==> config.mk <==
export PLATFORM = ihp-sg13g2
export DESIGN_NAME = pixel_uart_tx_flat
export DESIGN_NICKNAME = d
export VERILOG_FILES = /design/src/rtl/pixel_uart_pkg.sv /design/src/rtl/pixel_uart_tx_if.sv /design/src/rtl/uart_byte_tx.sv /design/src/rtl/pixel_uart_tx.sv /design/src/flat_wrapper.sv
export SDC_FILE = /design/constraint.sdc
export NUM_CORES = 1
export LEC_CHECK = 0
export ABC_AREA = 1
export BUFFER_PORTS_ARGS = -buffer_cell sg13g2_buf_2
export CORE_MARGIN = 22
export CORE_UTILIZATION = 50
export CTS_CLUSTER_DIAMETER = 150
export DETAILED_ROUTE_END_ITERATION = 10
export PLACE_DENSITY = 0.71
export REMOVE_ABC_BUFFERS = 1
export SYNTH_ARGS = -nofsm -noshare
export SYNTH_HDL_FRONTEND = slang
export SYNTH_SLANG_ARGS = --single-unit
export TNS_END_PERCENT = 50
==> constraint.sdc <==
create_clock -name clk -period 3.5 [get_ports clk]
set_clock_uncertainty 0.05 [all_clocks]
set_input_delay 0.7 -clock clk [delete_from_list [all_inputs] [get_ports clk]]
set_output_delay 0.7 -clock clk [all_outputs]
set_load 0.05 [all_outputs]
==> src/rtl/pixel_uart_pkg.sv <==
// Shared types and constants for the pixel UART framer and its byte engine.
// PIXEL_UART_CHECKSUM_EN adds the CSUM framer state (trailing checksum byte).
package pixel_uart_pkg;

   localparam int UART_BITS = 10;
   localparam logic [7:0] DEFAULT_SYNC_BYTE = 8'hA5;

   typedef enum logic [1:0] {B_IDLE, B_START, B_DATA, B_STOP} byte_state_t;

`ifdef PIXEL_UART_CHECKSUM_EN
   typedef enum logic [1:0] {IDLE, SYNC, DATA, CSUM} framer_state_t;
`else
   typedef enum logic [1:0] {IDLE, SYNC, DATA} framer_state_t;
`endif

endpackage

==> src/rtl/pixel_uart_tx_if.sv <==
// Pixel stream into the UART framer (AXI-Stream subset: valid/ready/data/last).
interface pixel_uart_tx_if;

   // A beat transfers on a clock edge where s_tvalid && s_tready; the master holds
   // data/last stable while valid is high and ready is low.
   logic       s_tvalid;
   logic       s_tready;
   logic [7:0] s_tdata;
   logic       s_tlast;

   modport master (output s_tvalid, s_tdata, s_tlast, input s_tready);
   modport slave  (input s_tvalid, s_tdata, s_tlast, output s_tready);

endinterface

==> src/rtl/uart_byte_tx.sv <==
// 8N1 byte serialiser: start bit, 8 data bits LSB first, stop bit, CLK_DIV clocks each.
// done marks the last stop-bit cycle; the next load is taken in the following idle cycle.
module uart_byte_tx
   import pixel_uart_pkg::*;
#(
   parameter int CLK_DIV = 16
) (
   input  logic       clk,
   input  logic       rst,
   input  logic       load,
   input  logic [7:0] data,
   output logic       tx,
   output logic       done,
   output logic       idle
);

   localparam int CW        = (CLK_DIV > 1) ? $clog2(CLK_DIV) : 1;
   localparam int DATA_BITS = UART_BITS - 2;

   byte_state_t   state, state_nx;
   logic [CW-1:0] baud_cnt;
   logic [2:0]    bit_idx;
   logic [7:0]    shreg;
   logic          bit_end;

   assign bit_end = (baud_cnt == CW'(CLK_DIV - 1));

   always_ff @(posedge clk) begin
      if (rst) begin
         state    <= B_IDLE;
         baud_cnt <= '0;
         bit_idx  <= '0;
         shreg    <= '0;
      end else begin
         state <= state_nx;
         if (state == B_IDLE) begin
            baud_cnt <= '0;
            bit_idx  <= '0;
            if (load) shreg <= data;
         end else if (bit_end) begin
            baud_cnt <= '0;
            if (state == B_DATA) begin
               shreg   <= {1'b0, shreg[7:1]};
               bit_idx <= bit_idx + 3'd1;
            end
         end else begin
            baud_cnt <= baud_cnt + CW'(1);
         end
      end
   end

   always_comb begin
      state_nx = state;
      tx       = 1'b1;
      done     = 1'b0;
      idle     = 1'b0;
      case (state)
         B_IDLE: begin
            idle = 1'b1;
            if (load) state_nx = B_START;
         end
         B_START: begin
            tx = 1'b0;
            if (bit_end) state_nx = B_DATA;
         end
         B_DATA: begin
            tx = shreg[0];
            if (bit_end && bit_idx == 3'(DATA_BITS - 1)) state_nx = B_STOP;
         end
         B_STOP: begin
            if (bit_end) begin
               done     = 1'b1;
               state_nx = B_IDLE;
            end
         end
         default: state_nx = B_IDLE;
      endcase
   end

endmodule

==> src/rtl/pixel_uart_tx.sv <==
// Pixel stream to UART: FIFO, then frames of SYNC byte + pixels (+ checksum byte
// when PIXEL_UART_CHECKSUM_EN is defined), serialised by uart_byte_tx.
module pixel_uart_tx
   import pixel_uart_pkg::*;
#(
   parameter int         CLK_DIV    = 16,
   parameter int         FIFO_DEPTH = 4,
   parameter logic [7:0] SYNC_BYTE  = DEFAULT_SYNC_BYTE
) (
   input  logic              clk,
   input  logic              rst,
   pixel_uart_tx_if.slave    s_axis,
   output logic              uart_tx,
   output logic              busy,
   output logic              frame_done,
   output logic [15:0]       frame_cnt
);

   localparam int AW = $clog2(FIFO_DEPTH);

   logic [8:0]    mem [FIFO_DEPTH];
   logic [AW-1:0] wr_ptr, rd_ptr;
   logic [AW:0]   count;
   logic          full, empty, push, pop;
   logic [8:0]    head;

   framer_state_t state, state_nx;
   logic          last_flag;
   logic          frame_end;
   logic          eng_load, eng_done, eng_idle;
   logic [7:0]    byte_data;
`ifdef PIXEL_UART_CHECKSUM_EN
   logic [7:0]    checksum;
`endif

   // Ready comes from the registered count only, so a pop while full frees a slot next cycle.
   assign full            = (count == (AW+1)'(FIFO_DEPTH));
   assign empty           = (count == '0);
   assign s_axis.s_tready = !rst && !full;
   assign push            = s_axis.s_tvalid && s_axis.s_tready;
   assign head            = mem[rd_ptr];

   always_ff @(posedge clk) begin
      if (push) mem[wr_ptr] <= {s_axis.s_tlast, s_axis.s_tdata};
   end

   always_ff @(posedge clk) begin
      if (rst) begin
         wr_ptr <= '0;
         rd_ptr <= '0;
         count  <= '0;
      end else begin
         if (push) wr_ptr <= wr_ptr + AW'(1);
         if (pop)  rd_ptr <= rd_ptr + AW'(1);
         case ({push, pop})
            2'b10:   count <= count + (AW+1)'(1);
            2'b01:   count <= count - (AW+1)'(1);
            default: count <= count;
         endcase
      end
   end

   always_ff @(posedge clk) begin
      if (rst) begin
         state      <= IDLE;
         last_flag  <= 1'b0;
         frame_done <= 1'b0;
         frame_cnt  <= '0;
`ifdef PIXEL_UART_CHECKSUM_EN
         checksum   <= '0;
`endif
      end else begin
         state      <= state_nx;
         frame_done <= frame_end;
         if (frame_end) frame_cnt <= frame_cnt + 16'd1;
         if (pop) last_flag <= head[8];
         else if (state == DATA && eng_done) last_flag <= 1'b0;
`ifdef PIXEL_UART_CHECKSUM_EN
         if (state == IDLE && eng_load) checksum <= '0;
         else if (pop) checksum <= checksum + head[7:0];
`endif
      end
   end

   // A tlast pixel closes the frame even when later pixels already sit in the FIFO.
   always_comb begin
      state_nx  = state;
      eng_load  = 1'b0;
      byte_data = SYNC_BYTE;
      pop       = 1'b0;
      frame_end = 1'b0;
      case (state)
         IDLE: begin
            if (!empty && eng_idle) begin
               eng_load = 1'b1;
               state_nx = SYNC;
            end
         end
         SYNC: begin
            if (eng_done) state_nx = DATA;
         end
         DATA: begin
            if (eng_idle && !empty) begin
               pop       = 1'b1;
               eng_load  = 1'b1;
               byte_data = head[7:0];
            end else if (eng_done && last_flag) begin
`ifdef PIXEL_UART_CHECKSUM_EN
               state_nx  = CSUM;
`else
               state_nx  = IDLE;
               frame_end = 1'b1;
`endif
            end
         end
`ifdef PIXEL_UART_CHECKSUM_EN
         CSUM: begin
            if (eng_idle) begin
               eng_load  = 1'b1;
               byte_data = checksum;
            end else if (eng_done) begin
               state_nx  = IDLE;
               frame_end = 1'b1;
            end
         end
`endif
         default: state_nx = IDLE;
      endcase
   end

   assign busy = (state != IDLE) || !empty;

   uart_byte_tx #(.CLK_DIV(CLK_DIV)) u_byte (
      .clk  (clk),
      .rst  (rst),
      .load (eng_load),
      .data (byte_data),
      .tx   (uart_tx),
      .done (eng_done),
      .idle (eng_idle)
   );

endmodule

==> src/flat_wrapper.sv <==
// flat-port wrapper written by rule: the top's interface ports become plain ports
module pixel_uart_tx_flat import pixel_uart_pkg::*;
#(
   parameter int         CLK_DIV    = 16,
   parameter int         FIFO_DEPTH = 4,
   parameter logic [7:0] SYNC_BYTE  = DEFAULT_SYNC_BYTE
)
  (clk, rst, uart_tx, busy, frame_done, frame_cnt, s_axis_s_tvalid, s_axis_s_tdata, s_axis_s_tlast, s_axis_s_tready);
  pixel_uart_tx_if s_axis_i ();
  input  logic clk;
  input  logic rst;
  output logic uart_tx;
  output logic busy;
  output logic frame_done;
  output logic [15:0] frame_cnt;
  input wire logic [$bits(s_axis_i.s_tvalid)-1:0] s_axis_s_tvalid;
  input wire logic [$bits(s_axis_i.s_tdata)-1:0] s_axis_s_tdata;
  input wire logic [$bits(s_axis_i.s_tlast)-1:0] s_axis_s_tlast;
  output wire logic [$bits(s_axis_i.s_tready)-1:0] s_axis_s_tready;
  assign s_axis_i.s_tvalid = s_axis_s_tvalid;
  assign s_axis_i.s_tdata = s_axis_s_tdata;
  assign s_axis_i.s_tlast = s_axis_s_tlast;
  assign s_axis_s_tready = s_axis_i.s_tready;
  pixel_uart_tx #(.CLK_DIV(CLK_DIV), .FIFO_DEPTH(FIFO_DEPTH), .SYNC_BYTE(SYNC_BYTE)) u_core (.clk(clk), .rst(rst), .s_axis(s_axis_i), .uart_tx(uart_tx), .busy(busy), .frame_done(frame_done), .frame_cnt(frame_cnt));
endmodule
==> summary.md, run 1 <==
| Metric | Value |
|---|---|
| WL/cell | ~18 um |
| Routed Antenna Nets | 0 |
| Pre-antenna DRT Iters | 4 |
| Reg2reg start | u_core.u_byte.baud_cnt[0] |
| # IOs | 32 |
| Hold crit path type | flop to flop |
| Iter 0 DRT Violations | 108 |
| FP Rows | 30 |
| Hold-critical path endpoint | u_core.u_byte.baud_cnt[0] |
| Slew headroom | 0.844 |
| WHS Path Cells | 1 |
| Fmax | between 500 and 600 MHz |
| Fraction of power spent switching nets | 0.182 |
| Yosys synthesis warning count | 1 |
| Post_cts resized | 0 |
| Setup crit start kind | input pin |
| Syn Std Cell Area | a little under 7000 um2 |
| Width of the chip | approximately 160 um |
| Setup violations, final | 0 |
| Fill cells | 700 |
| Worst-Skew Late Latency | approximately 330 ps |
| Syn Inst Count | approximately 440 |
| Die ar. | 26,100 um2 |
| DR vias/cell | 5.22 |
| Post-layout util | 0.624 |
| Power per Cell Area | 272 nW/um2 |
| Worst setup path class | input pin to primary output |
| Logic gate share of total power | 0.083 |
| Worst EP arrival | 1080 ps |
| Crit end category | primary output |
| Clock transition at the registers of the reported paths | 40 ps |
| Largest net degree at the start of global routing | 17 |
| Fin crit share | 0.522 |
| Yosys reg bits | 82 |
| Worst hold margin | 229 ps |
| GRT overflow | 0 |
| Htree depth | 4 |
| Leakage | roughly 350 nW |
| R2R Path End | u_core.frame_cnt[15] |
| Status | finished, violations left |
| Slew Limit Fails | 0 |
| Global-route wire length before repair | between 15,000 and 20,000 um |
| Num CTS Buffers | 17 |
| Max_cap viols | 0 |
| Dpl hpwl | 8480 um |
| Post-CTS Setup Bufs | 0 |
| Synth unique cells | 24 |
| Pins over their fanout limit | 1 |
| Initial core utilization | 0.520 |
| Post-Route WL | 10,800 um |
| Post-Layout Cell Count | 587 |
| Number of global-route vias before repair | 3,131 |
| Maximum fanout along the worst path | 7 |
| Gr usage total | 0.0595 |
| CTS Sinks | 82 |
| Worst Tran Pin Value | approximately 400 ps |
| CTS tree | done |
| Sequential share of power | 0.649 |
| Final min period | roughly 1800 ps |
| Worst Path Required | around 2800 ps |
| Setup TNS Final | 0 ps |
| Hold path startpoint | u_core.u_byte.baud_cnt[0] |
| Violated checks | fanout limit |
| Area delta synth->final | 19.9% |
| Cell count of the worst reg-to-reg path | 9 |
| Share of cells above drive strength 1 | 0.0937 |
| RSZ-0062 raised after global routing | false |
| Well tap count | 0 |
| Post-layout nets | 587 |
| Clock power share | 0.268 |
| Psw | 0.410 mW |
| Number of buffers added on ports | 31 |
| Clock buffer depth | 2 |
| Antenna cells | 0 |
| Avg Cell Area, Syn | around 16 um2 |
| Die height | approximately 160 um |
| Clock root cell | buf_4 |
| # DRC | 0 |
| FF-to-FF setup slack | 1740 ps |
| Initial antenna violation count | 0 |
| Hold_buf cts | 0 |
| Core area | about 13,000 um2 |
| Int Power | around 1.8 mW |
| Placed insts | roughly 560 |
| Post-synthesis sequential area ratio | 0.581 |
| GP Congestion | 0.518 |
| Total power | about 2.3 mW |
| Vias | 3,067 |
| Post-synth top flop | dfrbpq_1 |
| Peak supply drop | approximately 5300 uV |
| Final hold viol count | 0 |
sequential cells by signal, indices dropped and copies added (netlist names), named ones only:
register,cells
u_core.count,3
u_core.frame_cnt,16
u_core.frame_done,1
u_core.last_flag,1
u_core.mem,36
u_core.rd_ptr,2
u_core.state,2
u_core.u_byte.baud_cnt,4
u_core.u_byte.bit_idx,3
u_core.u_byte.shreg,8
u_core.u_byte.state,2
u_core.wr_ptr,2
worst max-delay path, cell delays in order:
cell	delay (ps)
buf_2	90
a21oi_1	100
buf_2	180
layout make-up:
| type | instances | area (um2) | area share |
|---|---|---|---|
| clock buffer | 17 | 392 | 0.0473 |
| clock inverter | 14 | 76.2 | 0.00920 |
| inverter | 57 | 312 | 0.0377 |
| tie | 82 | 595 | 0.0718 |
| timing repair buffer | 50 | 419 | 0.0506 |
| multi-input combinational | 285 | 2470 | 0.299 |
| sequential | 82 | 4020 | 0.485 |
cell usage in the layout, fill, tap and decap left out:
cell type | synthesis | final
nand4_1 | 3 | 3
nor2b_1 | 5 | 5
nand2_1 | 54 | 54
buf_1 | 14 | 19
nor4_1 | 1 | 1
xor2_1 | 2 | 2
buf_4 | 0 | 1
buf_8 | 0 | 16
nor2_2 | 1 | 1
nor3_1 | 25 | 25
nand2b_1 | 2 | 2
nand3_1 | 12 | 12
inv_2 | 1 | 1
a21o_1 | 5 | 5
nor2b_2 | 1 | 1
buf_2 | 0 | 31
tiehi | 1 | 82
dfrbpq_1 | 82 | 82
a22oi_1 | 5 | 5
and3_1 | 1 | 1
and2_1 | 2 | 2
nor2_1 | 51 | 51
o21ai_1 | 63 | 63
nor3_2 | 3 | 3
nand2_2 | 1 | 1
a21oi_1 | 48 | 48
inv_1 | 56 | 70
stage by stage:
| stage | instance area [um2] | worst slack (ps) |
|---|---|---|
| detailed placement | 7820 | 1440 |
| CTS | 8280 | 1670 |
| global placement | 7820 | 1540 |
| finish | 8280 | 1670 |
| floorplan | 7400 | 1400 |
| global route | 8280 | 1470 |
cells by family (layout without fill, tap and decap cells):
group	after synthesis	in the layout	synth area share
other cells	1	82	0.00105
simple gates	162	162	0.191
buf+inv	71	138	0.0599
xor+xnor	2	2	0.00420
compound gates	121	121	0.163
flops	82	82	0.581
power by group through the flow:
| stage | Clock [mW] | Combinational (mW) | Sequential (mW) |
|---|---|---|---|
| 2_1_floorplan | 0 | 0.138 | 1.46 |
| 3_3_place_gp | 0 | 0.182 | 1.47 |
| 3_5_place_dp | 0 | 0.187 | 1.48 |
| 4_1_cts | 0.618 | 0.188 | 1.46 |
| 5_1_grt | 0.651 | 0.215 | 1.47 |
| 6_report | 0.603 | 0.187 | 1.46 |
metal layers:
metal	wire, um	track usage
Metal4	205	0.000526
Metal3	4810	0.0969
Metal2	5770	0.146
Metal5	0	0
worst max path at each step:
stage	start	to	slack, ps	cells past startpoint
floorplan	rst	u_core.mem[3][0]	1400	7
global placement	rst	u_core.mem[3][7]	1540	10
detailed placement	rst	u_core.mem[3][2]	1440	10
CTS	rst	s_axis_s_tready	1670	3
global route	u_core.u_byte.baud_cnt[0]	u_core.frame_cnt[15]	1470	9
finish	rst	s_axis_s_tready	1670	3
cell usage after synthesis, types with 2 or more instances:
library cell  number  area (um2)
nand2b_1           2        18.1
nor3_2             3        49.0
buf_1             14         102
nor3_1            25         227
nor2b_1            5        45.4
a21o_1             5        63.5
o21ai_1           63         572
nor2_1            51         370
a22oi_1            5        54.2
nand3_1           12         109
xor2_1             2        29.0
a21oi_1           48         435
and2_1             2        18.1
dfrbpq_1          82        4020
nand2_1           54         392
nand4_1            3        32.7
inv_1             56         305
Note: power is estimated with default switching activity, not from simulation.
==> inputs of run 2 (changes only) <==
- PLACE_DENSITY: 0.71 -> 0.74
- clock period: 3.5 -> 1.6 ns (I/O delays scaled with it)
==> summary.md, run 2 (same netlist as run 1, synthesis figures left out) <==
| Metric | Value |
|---|---|
| Clock buffer depth | 2 |
| Violated checks | fanout limit |
| Fill cells | around 700 |
| Worst Path Required | between 1500 and 2000 ps |
| Leakage | about 340 nW |
| Worst hold margin | approximately 170 ps |
| Crit end category | flop |
| Slew Limit Fails | 0 |
| Post-Route WL | 11,900 um |
| Worst-Skew Late Latency | around 330 ps |
| Status | finished, violations left |
| Max_cap viols | 0 |
| Placed insts | between 500 and 600 |
| Pins over their fanout limit | 1 |
| CTS tree | done |
| Dpl hpwl | 8840 um |
| Hold_buf cts | 0 |
| Gr usage total | 0.0641 |
| DR vias/cell | 5.25 |
| Iter 0 DRT Violations | 127 |
| WL/cell | about 20 um |
| Number of buffers added on ports | 31 |
| Global-route wire length before repair | 19,200 um |
| Vias | around 3,200 |
| Die ar. | 26,100 um2 |
| Metal4 wire length | around 200 um |
| Fmax | 658 MHz |
| Hold crit path type | input pin to flop |
| CTS Sinks | slightly above 80 |
| FP Rows | 30 |
| Slew headroom | 0.914 |
| Final worst slack | around 80 ps |
| Final hold viol count | 0 |
| Fin crit share | 0.950 |
| Pre-antenna DRT Iters | 4 |
| Initial core utilization | 0.520 |
| Max FFs per register | 36 |
| Wl on Metal2 | 6780 um |
| Width of the chip | approximately 160 um |
| Setup violations, final | 0 |
| GRT overflow | 0 |
| Well tap count | 0 |
| Leading cell type in the layout, fill and taps excluded | tiehi |
| Die height | around 160 um |
| CP peak stage delay | roughly 200 ps |
| Clock root cell | buf_4 |
| Clock transition at the registers of the reported paths | around 30 ps |
| Power per Cell Area | 587 nW/um2 |
| Setup WS pre-CTS | -86.8 ps |
| Num CTS Buffers | 17 |
| # DRC | 0 |
| Total power | 4.96 mW |
| Peak supply drop | between 7000 and 8000 uV |
| Routed Antenna Nets | 0 |
| Largest regs | u_core.mem: 36 flops, u_core.frame_cnt: 16 flops, u_core.u_byte.shreg: 8 flops |
| Area delta synth->final | 22.3% |
| CP max-delay cell | dfrbpq_2 |
| Metal3 wire length | approximately 4900 um |
| Number of global-route vias before repair | roughly 3,200 |
| Worst setup path class | flop to flop |
| Largest Register | u_core.mem |
| Antenna cells | 0 |
| Final min period | roughly 1500 ps |
| Worst EP arrival | approximately 1700 ps |
| Htree depth | 4 |
| Largest net degree at the start of global routing | 17 |
| # IOs | 32 |
| Share of cells above drive strength 1 | 0.109 |
| CP Cell Sequence | nand2_2 > nor3_2 > nand4_1 > buf_2 > buf_1 > nor2_1 > and2_1 > inv_1 > nor3_1 > nor2_1 > nor3_1 |
| Post-layout nets | just over 600 |
| Core area | approximately 13,000 um2 |
| Maximum fanout along the worst path | 6 |
| Most frequent cells in the layout | 82 x tiehi, 79 x dfrbpq_1, 70 x inv_1 |
| Setup crit start kind | flop |
| GP Congestion | around 0.51 |
| Post-Layout Cell Count | approximately 610 |
| Initial antenna violation count | 0 |
| Worst Tran Pin Value | between 200 and 250 ps |
run 2: report_power, final:
group	internal (mW)	switching, mW
combinational	0.152	0.276
clock	0.780	0.549
sequential	3.11	0.0943
total	4.04	0.920
run 2: critical path: cells and delay by family (launching register included):
family                 cells  cell delay [ps]
AND/OR/NAND/NOR            8              840
buffers and inverters      3              290
flip-flops                 1              200
run 2: worst paths after layout:
check | from | endpoint | slack (ps) | cells after the start
setup / recovery | u_core.u_byte.baud_cnt[0] | u_core.frame_cnt[4] | 80 | 11
setup reg to reg | u_core.u_byte.baud_cnt[0] | u_core.frame_cnt[4] | 80 | 11
hold / removal | s_axis_s_tdata[0] | u_core.mem[3][0] | 170 | 3
hold reg to reg | u_core.u_byte.baud_cnt[0] | u_core.u_byte.baud_cnt[0] | 220 | 1
run 2: cell type report:
cell class	count	area, um2	share of cell area
Tie cell	82	595	0.0704
Timing Repair Buffer	68	555	0.0657
Sequential cell	82	4020	0.476
Clock inverter	14	76.2	0.00901
Inverter	57	312	0.0369
Multi-Input combinational cell	285	2500	0.296
Clock buffer	17	392	0.0464
run 2: metrics by stage:
step / setup TNS [ps] / util / area (um2)
after global placement: -39.9 / 0.595 / 7900
final: 0 / 0.637 / 8460
after CTS: 0 / 0.631 / 8380
after detailed placement: -410 / 0.595 / 7900
after floorplan: -1620 / - / 7400
after global routing: -66.8 / 0.637 / 8460
run 2: what timing repair did:
action                                  CTS  global route
endpoints found under the setup margin   12             7
pin swaps                                 1             6
gates resized for setup                   1             7
setup buffers                             1             6
run 2: routing by layer:
metal | up-vias | part of all wire | global-route usage
Metal1 | 1753 | - | -
Metal2 | 1378 | 0.57 | 0.169
Metal3 | 43 | 0.41 | 0.0961
Metal4 | 0 | 0.016 | 0
Metal5 | - | 0 | 0
==> inputs of run 3 (changes only) <==
- BUFFER_PORTS_ARGS: -buffer_cell sg13g2_buf_2 -> not set
- DONT_BUFFER_PORTS: not set -> 1
- PLACE_DENSITY: 0.74 -> 0.71
==> summary.md, run 3 (same netlist as run 1, synthesis figures left out) <==
| Metric | Value |
|---|---|
| Status | finished, violations left |
| RSZ-0062 raised after global routing | true |
| Metal2 GRT Util | 0.162 |
| Number of global-route vias before repair | 3,179 |
| Grt peak-use layer | Metal2 |
| GP Congestion | roughly 0.52 |
| Max_cap viols | 0 |
| WL/cell | just under 20 um |
| Post-Layout Cell Count | about 600 |
| Largest net degree at the start of global routing | 23 |
| Vias | around 3,100 |
| Die ar. | 26,100 um2 |
| Metal3 wire length | about 4800 um |
| Dpl hpwl | 8600 um |
| Maximum fanout along the worst path | 4 |
| GRT overflow | 0 |
| Width of the chip | 162 um |
| Iter 0 DRT Violations | between 100 and 150 |
| Worst-Skew Late Latency | between 300 and 400 ps |
| Clock root cell | buf_4 |
| Wl on Metal2 | 6520 um |
| Crit path launch | u_core.u_byte.baud_cnt[0] |
| Placed insts | 550 |
| Largest regs | u_core.mem: 36 flops, u_core.frame_cnt: 16 flops, u_core.u_byte.shreg: 8 flops |
| Slew Limit Fails | 0 |
| CTS Sinks | just over 80 |
| Worst Tran Pin Value | between 300 and 400 ps |
| Htree depth | 4 |
| Fin crit share | 0.966 |
| DR vias/cell | about 5.3 |
| Initial antenna violation count | 0 |
| Violated checks | fanout limit |
| Fill cells | ~720 |
| Pre-antenna DRT Iters | 4 |
| Initial core utilization | 0.520 |
| Setup crit start kind | flop |
| Core area | 13,300 um2 |
| # DRC | 0 |
| Post-layout util | 0.629 |
| Leakage | between 300 and 400 nW |
| Well tap count | 0 |
| FP Rows | 30 |
| Hold path startpoint | rst |
| Final min period | roughly 1500 ps |
| Number of buffers added on ports | 0 |
| CTS tree | done |
| Most frequent cells in the layout | 82 x tiehi, 80 x dfrbpq_1, 70 x inv_1 |
| GRT Metal3 Usage | 0.0942 |
| Final hold viol count | 0 |
| GR Util Metal4 | 0 |
| Num CTS Buffers | 17 |
| Pins over their fanout limit | 1 |
| Post-layout nets | 595 |
| Die height | between 150 and 200 um |
| Max FFs per register | 36 |
| Worst EP arrival | 1720 ps |
| Hold crit path type | input pin to flop |
| Total power | between 4 and 5 mW |
| Power per Cell Area | just under 600 nW/um2 |
| Reg2reg start | u_core.u_byte.baud_cnt[0] |
| Leading cell type in the layout, fill and taps excluded | tiehi |
| Worst Path Required | approximately 1800 ps |
| Gr usage total | 0.0621 |
| Fmax | about 650 MHz |
| Routed Antenna Nets | 0 |
| Clock buffer depth | 2 |
| Largest Register | u_core.mem |
| Slew headroom | 0.872 |
| Antenna cells | 0 |
| Global-route wire length before repair | ~19,000 um |
| Share of cells above drive strength 1 | 0.0639 |
| Worst setup path class | flop to flop |
| Crit end category | flop |
| Clock transition at the registers of the reported paths | 40 ps |
| Setup violations, final | 0 |
| Metal4 wire length | around 160 um |
| # IOs | 32 |
| FF-to-FF setup slack | between 50 and 60 ps |
| Peak supply drop | ~9200 uV |
| Area delta synth->final | 20.9% |
| Post-Route WL | roughly 12,000 um |
[run 3: final cells by class]
class                      count  area, um2  area share
multi-input combinational    285       2490       0.298
tie                           82        595      0.0712
inverter                      57        312      0.0374
sequential                    82       4020       0.481
clock buffer                  17        392      0.0469
timing repair buffer          58        466      0.0558
clock inverter                14       76.2     0.00912
[run 3: timing repair]
item	4_1_cts	5_1_grt
hold buffers	2	0
resized for setup	0	7
hold endpoints to repair	22	0
setup endpoints to repair	0	15
setup buffers	0	9
[run 3: where the power goes]
| group | switching (mW) | internal, mW |
|---|---|---|
| Sequential | 0.0871 | 3.11 |
| Clock | 0.550 | 0.781 |
| Combinational | 0.275 | 0.145 |
[run 3: final timing paths]
kind / endpoint / cells past startpoint
min: u_core.u_byte.bit_idx[2] / 3
max: u_core.frame_cnt[15] / 10
max reg2reg: u_core.frame_cnt[15] / 10
min reg2reg: u_core.mem[0][6] / 2
[run 3: worst max-delay path: stages, from the launching register on]
cell	delay [ps]
dfrbpq_2	190
nand2_2	70
nor3_2	120
nand4_1	130
buf_2	120
nor3_2	140
nand3_1	190
nor3_2	190
nand2_2	80
nand2b_1	60
nor2b_2	90
[run 3: per-layer routing]
metal   vias up  part of all wire
Metal4        0             0.014
Metal2     1358              0.57
Metal3       37              0.42
Metal5        -                 0
Metal1     1738                 -
[run 3: metrics by stage]
stage | hold slack [ps] | setup TNS, ps | worst slack, ps | cell area, um2
after CTS | 82.3 | 0 | 32.7 | 8240
after global placement | 217 | 0 | 129 | 7740
after global routing | 60.8 | -69.1 | -55.8 | 8350
after detailed placement | 227 | 0 | 63.5 | 7740
final | 83.5 | 0 | 54.2 | 8350
after floorplan | 206 | -1620 | -120 | 7400
